==> config.mk <==
export PLATFORM = asap7
export DESIGN_NAME = des_keysched_fp_unit
export DESIGN_NICKNAME = d
export VERILOG_FILES = /design/src/rtl/des_keysched_fp_unit.sv
export SDC_FILE = /design/constraint.sdc
export NUM_CORES = 1
export LEC_CHECK = 0
export ABC_AREA = 1
export ABC_CLOCK_PERIOD_IN_PS = 160
export BUFFER_PORTS_ARGS = -buffer_cell BUFx4_ASAP7_75t_R
export CORE_UTILIZATION = 30
export CORNER = BC
export DETAILED_ROUTE_END_ITERATION = 16
export PLACE_DENSITY_LB_ADDON = 0.15
export SYNTH_ARGS = -nofsm -noshare
export SYNTH_HDL_FRONTEND = slang
export SYNTH_SLANG_ARGS = --single-unit
==> constraint.sdc <==
# times in ps, capacitances in fF
create_clock -name clk -period 160 [get_ports clk]
set_input_delay 16 -clock clk [delete_from_list [all_inputs] [get_ports clk]]
set_output_delay 16 -clock clk [all_outputs]
set_load 3 [all_outputs]
==> src/rtl/des_keysched_fp_unit.sv <==
// DES helper: PC1-domain key-schedule register with PC2 round-key output,
// plus a registered final permutation (IP^-1) on the merged R16||L16 block.
module des_keysched_fp_unit (
  input  logic        clk,
  input  logic        rst,
  input  logic        ks_load,
  input  logic [55:0] ks_key,
  input  logic        ks_adv,
  output logic [55:0] cd_out,
  output logic [47:0] rk,
  output logic [3:0]  rk_round,
  output logic        rk_valid,
  input  logic [31:0] x0,
  input  logic [31:0] x1,
  input  logic        fp_en,
  output logic [63:0] c,
  output logic        c_valid
);

  // Tables hold 1-based DES bit numbers, bit 1 being the vector MSB.
  localparam int PC2_T [48] = '{
    14, 17, 11, 24,  1,  5,  3, 28, 15,  6, 21, 10,
    23, 19, 12,  4, 26,  8, 16,  7, 27, 20, 13,  2,
    41, 52, 31, 37, 47, 55, 30, 40, 51, 45, 33, 48,
    44, 49, 39, 56, 34, 53, 46, 42, 50, 36, 29, 32
  };

  localparam int FP_T [64] = '{
    40,  8, 48, 16, 56, 24, 64, 32, 39,  7, 47, 15, 55, 23, 63, 31,
    38,  6, 46, 14, 54, 22, 62, 30, 37,  5, 45, 13, 53, 21, 61, 29,
    36,  4, 44, 12, 52, 20, 60, 28, 35,  3, 43, 11, 51, 19, 59, 27,
    34,  2, 42, 10, 50, 18, 58, 26, 33,  1, 41,  9, 49, 17, 57, 25
  };

  function automatic logic [27:0] rotl28(input logic [27:0] v, input logic two);
    return two ? {v[25:0], v[27:26]} : {v[26:0], v[27]};
  endfunction

  function automatic logic [47:0] pc2(input logic [55:0] k);
    logic [47:0] o;
    o = '0;
    for (int i = 0; i < 48; i++) o[6'(47 - i)] = k[6'(56 - PC2_T[i])];
    return o;
  endfunction

  function automatic logic [63:0] fperm(input logic [63:0] b);
    logic [63:0] o;
    o = '0;
    for (int i = 0; i < 64; i++) o[6'(63 - i)] = b[6'(64 - FP_T[i])];
    return o;
  endfunction

  logic [55:0] cd_p1;
  logic [47:0] rk_p1;
  logic [3:0]  rnd_p0;
  logic [3:0]  rnd_p1;
  logic        vld_p1;
  logic [63:0] c_p1;
  logic        c_vld_p1;
  logic        two_p0;
  logic [55:0] rot_p0;

  // Stage 0: rotate C and D by the schedule amount for the current round
  always_comb begin
    two_p0 = !((rnd_p0 == 4'd0) || (rnd_p0 == 4'd1) || (rnd_p0 == 4'd8) || (rnd_p0 == 4'd15));
    rot_p0 = {rotl28(cd_p1[55:28], two_p0), rotl28(cd_p1[27:0], two_p0)};
  end

  // Stage 1: key-state / round-key registers
  always_ff @(posedge clk or negedge rst) begin
    if (!rst) begin
      cd_p1  <= '0;
      rk_p1  <= '0;
      rnd_p0 <= '0;
      rnd_p1 <= '0;
      vld_p1 <= 1'b0;
    end else if (ks_load) begin
      cd_p1  <= ks_key;
      rnd_p0 <= '0;
      vld_p1 <= 1'b0;
    end else if (ks_adv) begin
      cd_p1  <= rot_p0;
      rk_p1  <= pc2(rot_p0);
      rnd_p1 <= rnd_p0;
      rnd_p0 <= rnd_p0 + 4'd1;
      vld_p1 <= 1'b1;
    end else begin
      vld_p1 <= 1'b0;
    end
  end

  // Stage 1: final-permutation output register
  always_ff @(posedge clk or negedge rst) begin
    if (!rst) begin
      c_p1     <= '0;
      c_vld_p1 <= 1'b0;
    end else begin
      c_vld_p1 <= fp_en;
      if (fp_en) c_p1 <= fperm({x0, x1});
    end
  end

  assign cd_out   = cd_p1;
  assign rk       = rk_p1;
  assign rk_round = rnd_p1;
  assign rk_valid = vld_p1;
  assign c        = c_p1;
  assign c_valid  = c_vld_p1;

endmodule

==> results of run 1 <==
==> power groups by stage <==
| stage | logic (W) | clock network [W] | registers, W |
|---|---|---|---|
| after floorplan | 0.000778 | 0 | 0.00108 |
| after global placement | 0.00113 | 0 | 0.00110 |
| after detailed placement | 0.00113 | 0 | 0.00110 |
| after CTS | 0.00130 | 0.000603 | 0.00106 |
| after global routing | 0.00139 | 0.000632 | 0.00107 |
| final | 0.00133 | 0.000592 | 0.00106 |
==> cell type report <==
class / count / area [µm²]
Clock buffer: 10 / 1.09
Clock inverter: 6 / 1.28
Fill cell: 1750 / 177
Inverter: 114 / 5.34
Multi-Input combinational cell: 367 / 40.9
Sequential cell: 108 / 40.9
Tap cell: 132 / 3.85
Tie cell: 178 / 7.79
Timing Repair Buffer: 436 / 41.3
==> cells in the mapped netlist (2+ instances only) <==
library cell / n
INVx1: 112
DFFASRHQNx1: 108
BUFx2: 96
OAI21x1: 88
NAND2x1: 59
AOI22x1: 55
AO21x1: 50
AND3x1: 45
OAI22x1: 26
NOR2x1: 21
AND3x2: 11
BUFx3: 8
BUFx12f: 7
BUFx6f: 6
NOR2x2: 4
AOI21x1: 3
BUFx4f: 2
BUFx5: 2
==> routing by layer <==
layer  GRT usage, %  vias up  wire length [µm]
M1                -     3092                 -
M2             17.4     4523              1030
M3             14.9      451              1210
M4             3.05      145               228
M5             2.28        0               105
M6                0        0                 0
M7                0        -                 0
==> critical path: cells and delay by family (launching register included) <==
kind                   cells  cell delay, ps
buffers and inverters      2              38
AO/OA/AOI/OAI              2              23
AND/OR/NAND/NOR            2              41
flip-flops                 1              55
==> worst paths after layout <==
path / end / start / depth (start not counted) / slack, ps
max reg2reg: rk[11] / rnd_p0[0] / 6 / -18
min reg2reg: rk[6] / rk[6] / 1 / 40
min: cd_out[50] / rst / 4 / 2
max in group asynchronous: cd_out[37] / rst / 4 / 103
max: rk[11] / rnd_p0[0] / 6 / -18
min in group clk: cd_out[47] / ks_key[47] / 5 / 2
==> flip-flops by register name (all words and copies together) (netlist names) <==
| register | cells |
|---|---|
| rk_round | 4 |
| rnd_p0 | 4 |
| rk_valid | 1 |
| cd_out | 56 |
| c_valid | 1 |
| c | 16 |
| rk | 26 |
==> per-stage QoR <==
| step | util, % | hold WS (ps) | TNS [ps] |
|---|---|---|---|
| detailed placement | 37.8 | 30.6 | -845 |
| finish | 44.6 | 1.69 | -1009 |
| floorplan | - | -0.903 | -244 |
| CTS | 43.6 | 0.0137 | -783 |
| global route | 44.6 | 0.213 | -1402 |
| global placement | 37.8 | 31.3 | -720 |
==> cells by family after synthesis <==
logic type,Yosys count
buffers and inverters,235
AO/OA/AOI/OAI,224
AND/OR/NAND/NOR,143
flip-flops,108
other,2
==> repair_timing <==
| item | 4_1_cts | 5_1_grt |
|---|---|---|
| pin swaps | 20 | 14 |
| gates cloned | 5 | 3 |
| endpoints found under the setup margin | 110 | 106 |
| resized for setup | 30 | 39 |
| hold buffers | 165 | 7 |
| setup buffers | 33 | 8 |
| hold endpoints to repair | 108 | 7 |
==> results.md, run 1 <==
* Worst slack, placed at -16.3 ps
* Ys Warns at 1
* Seq/Total Area, Yosys at a little over two fifths
* CP Max Fanout at 16
* CTS Sinks at roughly 110
* Net Sw Power at about 0.0012 W
* CTS root buf: BUFx4
* Number of global-route vias before repair at approximately 8000
* Die Y at approximately 20 µm
* Layout cell share with drive strength beyond 1 at approximately 42%
* Htree depth at 3
* Total Wirelength at approximately 2.6 mm
* Overflow after GRT at 0
* Initial DRC count at 120
* Worst Path Required at 198 ps
* Int Pwr at approximately 0.0018 W
* Dominant cells by area after synthesis: DFFASRHQNx1 42%, OAI21x1 11%, AOI22x1 8.3%
* Simple-gate share of the synthesized area at roughly 13%
* Max Slew Vio Count at 0
* Post-synth top flop: DFFASRHQNx1
* Avg WL per Cell at 1.90 µm
* # DRC at 0
* PnR worst setup slack at -18.1 ps
* Crit path cell chain: NOR2x2, OAI21x1, BUFx6f, BUFx12f, AND3x4, OAI22x1
* RSZ-0062 raised after global routing: yes
* Placed inst area at between 100 and 150 µm²
* Reg clk slew, reported paths at about 26 ps
* First-pass GRT wire length at about 4 mm
* Main combinational cell family by area after synthesis: compound AO/OA/AOI/OAI gates
* Num CTS Buffers at 9
* Pwr Total at between 0.002 and 0.003 W
* Detailed-router iteration count before antenna repair at 4
* Clock network power share at 19.9%
* Count of final setup violators at between 80 and 90
* IO Pins at approximately 300
* Longest Clk Path Bufs at 2
* Commonest non-fill, non-tap cell in the layout: BUFx4
* Antenna viol nets, final at 0
* Final std cells w/o fill at between 1000 and 1500
* Cell Area, Synth at between 90 and 100 µm²
* Tightest Pin Transition at between 100 and 150 ps
* Combinational share of power at 44.5%
* Max Cap Violations at 0
* Unique masters post-synth at 27
* Min Tclk post-route at between 150 and 200 ps
* Failing checks: negative setup slack
* Hpwl dp at roughly 1.8 mm
* GRT Overall Usage at 7.69%
* Final Hold Fails at 0
* Status: finished with violations
* Setup Crit Path Kind: flip-flop to flip-flop
* Critical Path AT at roughly 220 ps
* IO Port Bufs at 180
* Worst min-delay path class: input port to async pin
* Post-synthesis adder-cell area fraction at 0%
* Max stage delay cell, worst path: DFFASRHQNx1
* Synth Instances at 712
* Flops & latches, synth at ~110
* Chip width at approximately 20 µm
* VDD IR max at between 3 and 4 mV
* Pin count of the biggest net entering global routing at 55
* Period utilization at 111%
* CP Capture Type: flip-flop
* PD cells at 20900 nW/µm²
* Complex-gate fraction of the synthesized area at 27.9%
* Relative slew slack at between 60% and 70%
* Top-area cell type share of the netlist area at approximately 42%
* Synth area leader: DFFASRHQNx1
* Highest-count cells in the layout ignoring fill and taps: 189 x BUFx4, 172 x BUFx2, 108 x DFFASRHQNx1, 108 x TIEHIx1, 91 x INVx1
* Finished Cell Area at around 140 µm²
* Vias at around 8200
* Initial core utilization at a little under a third
* GPL Wtd Cong at roughly 0.54
* Avg Vias per Cell at roughly 6.1
* XOR/XNOR share of the synthesized area at 0%
* Worst-Skew Late Latency at about 53 ps
* Max Fclk at around 5600 MHz
* Layout Nets at 1339
* Die Area at 399 µm²
* Core region area at between 300 and 400 µm²
* Async SR Flop Fraction at between 90% and 100%
* Part of the power in registers at 35.6%
* # rows at 66
* CTS tree: built
* Critical path's largest stage delay at around 55 ps
* Net switching fraction of the power at slightly below 40%
* Skew final at around 4.7 ps
* Area growth syn-to-layout at 46.8%
* Crit path launch type: flip-flop
* Avg Cell Area, Syn at ~0.14 µm²
* Antenna fix cells at 0
* Leak at 77.4 nW
* Cells after DPL at ~1100
No activity file was read; power rests on OpenSTA's default activity.
==> inputs of run 2 (changes only) <==
--- a/config.mk
+++ b/config.mk
@@ -11,7 +11,7 @@
 export CORE_UTILIZATION = 30
 export CORNER = BC
 export DETAILED_ROUTE_END_ITERATION = 16
-export PLACE_DENSITY_LB_ADDON = 0.15
+export PLACE_DENSITY = 0.52
 export SYNTH_ARGS = -nofsm -noshare
 export SYNTH_HDL_FRONTEND = slang
 export SYNTH_SLANG_ARGS = --single-unit
==> run 2 against run 1 <==
The flow still finishes with violations (negative setup slack); clock skew down 0.30 ps; cell area about the same; cell count hardly changed; hold slack improved by 0.82 ps; sequential power about the same; total power is 0.37% lower; utilization about the same; global-route usage is 0.062 points lower; critical path depth grew 1; sequential cell count unchanged; non-clock buffer count fell by 1; fmax increased by 0.47%; critical endpoint is now cd_out[52]; largest cell class unchanged.
==> results.md, run 2 (synthesis results as in run 1) <==
* Vias at 8120
* Number of global-route vias before repair at between 7000 and 8000
* Max stage delay cell, worst path: DFFASRHQNx1
* Filler cells at roughly 1700
* PnR worst setup slack at -17.3 ps
* Avg Vias per Cell at 6.01
* Detailed-router iteration count before antenna repair at 4
* Longest Clk Path Bufs at 2
* Total Wirelength at about 2.6 mm
* Area growth syn-to-layout at 46.8%
* CP Capture Type: flip-flop
* CTS tree: built
* RSZ-0062 raised after global routing: yes
* Avg WL per Cell at 1.93 µm
* Leak at between 70 and 80 nW
* Layout cell share with drive strength beyond 1 at approximately 42%
* Chip width at between 15 and 20 µm
* Relative slew slack at 66.3%
* Combinational share of power at 45.0%
* Critical path's largest stage delay at 58 ps
* Critical path buffer and inverter count at 3
* Net switching fraction of the power at between 30% and 40%
* FF-to-FF path depth at 7
* Commonest non-fill, non-tap cell in the layout: BUFx4
* CTS root buf: BUFx4
* IO Port Bufs at 180
* GPL Wtd Cong at approximately 0.54
* Crit path max-delay family: buffers and inverters
* Num CTS Buffers at 9
* Max reg flops at 56
* WHS Path Cells at 5
* Crit path launch type: flip-flop
* VDD IR max at around 5.6 mV
* Worst Hold End: cd_out[20]
* Worst-Skew Late Latency at 53 ps
* First-pass GRT wire length at 3.93 mm
* Final Hold Fails at 0
* Initial core utilization at 30.4%
* Initial DRC count at between 100 and 150
* Reg2reg start: rnd_p0[2]
* FF-to-FF End: cd_out[52]
* Overflow after GRT at 0
* CP Max Fanout at 9
* Clock network power share at about a fifth
* Max Cap Violations at 0
* Reg clk slew, reported paths at 27 ps
* Worst slack, placed at -13.1 ps
* Worst Path Required at 199 ps
* Min Tclk post-route at between 150 and 200 ps
* Min-delay src: ks_key[20]
* # DRC at 0
* Failing checks: negative setup slack
* Die Y at 20.0 µm
* Crit path cell chain: BUFx3, OAI21x1, BUFx6f, BUFx10, AO21x1, NAND2x1, OAI21x1
* Highest-count cells in the layout ignoring fill and taps: 190 x BUFx4, 170 x BUFx2, 108 x DFFASRHQNx1, 108 x TIEHIx1, 88 x OAI21x1
* IO Pins at 299
* GRT Overall Usage at ~7.6%
* Area of the multi-input gates at 40.7 µm²
* Hpwl dp at about 1.8 mm
* Antenna viol nets, final at 0
* Net Sw Power at about 0.0012 W
* Period utilization at 111%
* CTS Sinks at between 100 and 150
* Sequential cell area at 40.9 µm²
* Count of final setup violators at 82
* Worst reg2reg setup slack at -17 ps
* Skew final at 4.39 ps
* Worst min-delay path class: input port to flip-flop
* Tightest Pin Transition at approximately 110 ps
* Antenna fix cells at 0
* Die Area at ~400 µm²
* Htree depth at 3
* Hold_ws at around 2.5 ps
* Layout Nets at about 1300
* Setup Crit Path Kind: flip-flop to flip-flop
* Status: finished with violations
* # rows at 66
* Int Pwr at between 0.0015 and 0.002 W
* Pin count of the biggest net entering global routing at slightly above 40
* CP dominant cell by count: OAI21x1
* Part of the power in registers at 35.8%
* Core region area at roughly 320 µm²
* Critical Path AT at between 200 and 250 ps
* PD cells at around 21000 nW/µm²
* Max Fclk at between 5000 and 6000 MHz
* Max Slew Vio Count at 0
==> run 2: cell count changes in the layout (fill, tap and decap cells not counted), moves of 2 or more <==
cell	previous run	this run
INVx2	22	29
BUFx3	50	53
INVx3	1	3
BUFx6f	23	21
AND3x1	30	33
BUFx2	172	170
BUFx24	1	3
AND3x4	3	1
INVx1	91	84
==> run 2: how the worst max path moves through the flow <==
| stage | startpoint | to | slack (ps) | cells after the start |
|---|---|---|---|---|
| after floorplan | rnd_p0[3] | cd_out[18] | -5 | 8 |
| after global placement | rnd_p0[2] | cd_out[35] | -14 | 6 |
| after detailed placement | rnd_p0[2] | cd_out[35] | -13 | 6 |
| after CTS | rnd_p0[2] | cd_out[35] | -15 | 6 |
| after global routing | rnd_p0[2] | cd_out[21] | -22 | 7 |
| final | rnd_p0[2] | cd_out[52] | -17 | 7 |
==> run 2: metal layers <==
metal / GRT usage [%] / wire length [µm] / vias to the layer above
M7: 0 / 0 / -
M6: 0 / 0 / 0
M5: 1.91 / 95 / 0
M4: 3.35 / 242 / 139
M3: 14.9 / 1220 / 484
M2: 17.1 / 1050 / 4408
M1: - / - / 3089
==> run 2: final cells by class <==
| cell class | instances | area share [%] |
|---|---|---|
| repair buffers | 435 | 29.1 |
| flip-flops and latches | 108 | 28.8 |
| multi-input cells | 367 | 28.6 |
| tie cells | 178 | 5.47 |
| inverters | 114 | 3.83 |
| well taps | 132 | 2.70 |
| clock inverters | 7 | 0.942 |
| clock buffers | 9 | 0.645 |
==> run 2: tightest hold or removal path: cells and delay by family <==
family	cells	cell delay, ps
compound gates	2	14
buf+inv	3	40
==> run 2: timing repair <==
item                                    4_1_cts  5_1_grt
hold endpoints to repair                    183        3
endpoints found under the setup margin      111      113
gates cloned                                  2        8
resized for setup                            21       51
setup buffers                                28       10
hold buffers                                167        3
pin swaps                                     9       20
==> run 2: power by group through the flow <==
stage / Sequential [W] / Combinational (W) / Clock (W)
after detailed placement: 0.00110 / 0.00114 / 0
final: 0.00106 / 0.00134 / 0.000570
after global placement: 0.00110 / 0.00114 / 0
after CTS: 0.00106 / 0.00131 / 0.000582
after floorplan: 0.00108 / 0.000778 / 0
after global routing: 0.00107 / 0.00140 / 0.000611
==> run 2: metrics by stage <==
step | std cells | util (%) | area, µm² | setup TNS [ps] | total power, W
2_1_floorplan | 888 | - | 105 | -244 | 0.00186
3_3_place_gp | 1117 | 38.0 | 122 | -668 | 0.00224
3_5_place_dp | 1117 | 38.0 | 122 | -716 | 0.00224
4_1_cts | 1330 | 43.5 | 139 | -837 | 0.00295
5_1_grt | 1350 | 44.6 | 142 | -1506 | 0.00308
6_report | 1350 | 44.6 | 142 | -1069 | 0.00297
==> inputs of run 3 (changes only) <==
--- a/config.mk
+++ b/config.mk
@@ -11,7 +11,7 @@
 export CORE_UTILIZATION = 30
 export CORNER = BC
 export DETAILED_ROUTE_END_ITERATION = 16
-export PLACE_DENSITY = 0.52
+export PLACE_DENSITY_LB_ADDON = 0.2
 export SYNTH_ARGS = -nofsm -noshare
 export SYNTH_HDL_FRONTEND = slang
 export SYNTH_SLANG_ARGS = --single-unit
==> run 3 against run 2 <==
The flow still finishes with violations (negative setup slack); setup slack gained 2.2 ps; routed wire length grew 1.3%; first-iteration DRC count shrank 17%; die area unchanged; sequential power about the same; clock skew is 0.87 ps higher; register-to-register slack improved by 2 ps; clock power grew 3%; cell area grew 0.82%; cell count increased by 0.96%; utilization increased by 0.37 points.
==> results.md, run 3 (synthesis results as in run 1) <==
* CTS root buf: BUFx4
* Highest-count cells in the layout ignoring fill and taps: 188 x BUFx4, 175 x BUFx2, 108 x DFFASRHQNx1, 108 x TIEHIx1, 89 x INVx1
* Skew final at 5.26 ps
* RSZ-0062 raised after global routing: yes
* Max Fclk at 5710 MHz
* Initial DRC count at 124
* Max Cap Violations at 0
* Pin count of the biggest net entering global routing at 40
* Max Slew Vio Count at 0
* Worst slack, placed at -16.4 ps
* Leak at 77.9 nW
* Min Tclk post-route at about 180 ps
* Worst Path Required at roughly 200 ps
* Relative slew slack at 66.4%
* IO Port Bufs at between 150 and 200
* Layout Nets at 1351
* Count of final setup violators at 82
* # DRC at 0
* Layout cell share with drive strength beyond 1 at 42.4%
* FF-to-FF path depth at 8
* Combinational share of power at ~45%
* VDD IR max at 4.77 mV
* Avg Vias per Cell at ~6.0
* Antenna viol nets, final at 0
* Longest Clk Path Bufs at 2
* Hpwl dp at approximately 1.8 mm
* Area growth syn-to-layout at 48.0%
* CTS Sinks at between 100 and 150
* Part of the power in registers at between 30% and 40%
* Net Sw Power at 0.00120 W
* Final Hold Fails at 0
* Crit. Startpoint: rnd_p0[1]
* Final core utilization at 44.9%
* Reg clk slew, reported paths at between 20 and 30 ps
* Max reg flops at 56
* Vias at 8218
* GRT Overall Usage at 8.00%
* Net switching fraction of the power at around two fifths
* Antenna fix cells at 0
* Failing checks: negative setup slack
* Critical Path AT at between 200 and 250 ps
* Setup Crit Path Kind: flip-flop to flip-flop
* Die Area at around 400 µm²
* Avg WL per Cell at ~1.9 µm
* CTS tree: built
* Commonest non-fill, non-tap cell in the layout: BUFx4
* Tightest Pin Transition at ~110 ps
* Die Y at between 15 and 20 µm
* Period utilization at 109%
* IO Pins at 299
* Setup TNS at -861 ps
* First-pass GRT wire length at a little over 4 mm
* Critical Path Sink: cd_out[21]
* Number of global-route vias before repair at between 8000 and 9000
* Initial core utilization at 30.4%
* Overflow after GRT at 0
* CP Capture Type: flip-flop
* Chip width at between 15 and 20 µm
* Htree depth at 3
* FF-to-FF End: cd_out[21]
* GPL Wtd Cong at 0.536
* Int Pwr at ~0.0018 W
* Crit path launch type: flip-flop
* Hold_ws at between 2 and 2.5 ps
* CP Max Fanout at 15
* Num CTS Buffers at 9
* # rows at 66
* Detailed-router iteration count before antenna repair at 4
* Worst reg2reg setup slack at -15 ps
* Reg2reg start: rnd_p0[1]
* Worst-Skew Late Latency at ~52 ps
* Core region area at around 320 µm²
* Clock network power share at 19.5%
* Worst min-delay path class: input port to flip-flop
* Status: finished with violations
* PD cells at 21000 nW/µm²
* Total Wirelength at approximately 2.6 mm
* PnR worst setup slack at -15.1 ps
[run 3: cell count changes in the layout (fill, tap and decap cells not counted), moves of 5 or more]
cell,delta
INVx1,+5
INVx2,-5
BUFx3,+5
BUFx2,+5
[run 3: what timing repair did]
| action | 4_1_cts | 5_1_grt |
|---|---|---|
| pin swaps | 18 | 11 |
| setup endpoints to repair | 111 | 106 |
| setup buffers | 35 | 9 |
| hold buffers | 169 | 6 |
| gates cloned | 10 | 1 |
| resized for setup | 43 | 32 |
| endpoints found under the hold margin | 107 | 8 |
[run 3: cell type report]
class                      instances  area (µm²)
inverter                         114        5.37
clock inverter                     7        1.39
tap                              132        3.85
multi-input combinational        367        40.9
clock buffer                       9       0.919
timing repair buffer             448        42.4
fill                            1708         176
tie                              178        7.79
sequential                       108        40.9
[run 3: through the flow]
step                      power [W]  std cells  instance area (µm²)
after floorplan             0.00186        888                  105
after global placement      0.00223       1118                  121
after detailed placement    0.00223       1118                  121
after CTS                   0.00299       1348                  141
after global routing        0.00311       1363                  144
final                       0.00301       1363                  144
[run 3: critical path, stage by stage (launching register included)]
cell         delay [ps]
DFFASRHQNx1          47
BUFx3                18
BUFx3                13
OAI21x1               9
BUFx6f               19
BUFx12f              17
AO21x1               16
NAND2x1               7
OAI21x1              10
[run 3: power by group through the flow]
stage / Combinational [W] / Clock [W] / Sequential (W)
after global placement: 0.00113 / 0 / 0.00110
final: 0.00136 / 0.000586 / 0.00106
after floorplan: 0.000778 / 0 / 0.00108
after detailed placement: 0.00113 / 0 / 0.00110
after CTS: 0.00134 / 0.000599 / 0.00106
after global routing: 0.00142 / 0.000625 / 0.00107
[run 3: routing by layer]
layer | wire length (µm) | global-route usage, % | part of all wire [%] | vias to the layer above
M1 | - | - | - | 3116
M2 | 1070 | 18.5 | 41 | 4501
M3 | 1250 | 15.5 | 47 | 461
M4 | 217 | 2.95 | 8.2 | 140
M5 | 101 | 2.19 | 3.8 | 0
M6 | 0 | 0 | 0 | 0
M7 | 0 | 0 | 0 | -
[run 3: worst min path at each step]
stage,start,endpoint,slack (ps),cells past startpoint
2_1_floorplan,rst,c[11],-0.9,0
5_1_grt,ks_key[23],cd_out[23],0.1,5
3_3_place_gp,rst,cd_out[50],29,1
6_report,ks_key[44],cd_out[44],2,5
4_1_cts,ks_key[12],cd_out[12],0.007,5
3_5_place_dp,rst,cd_out[45],30,1
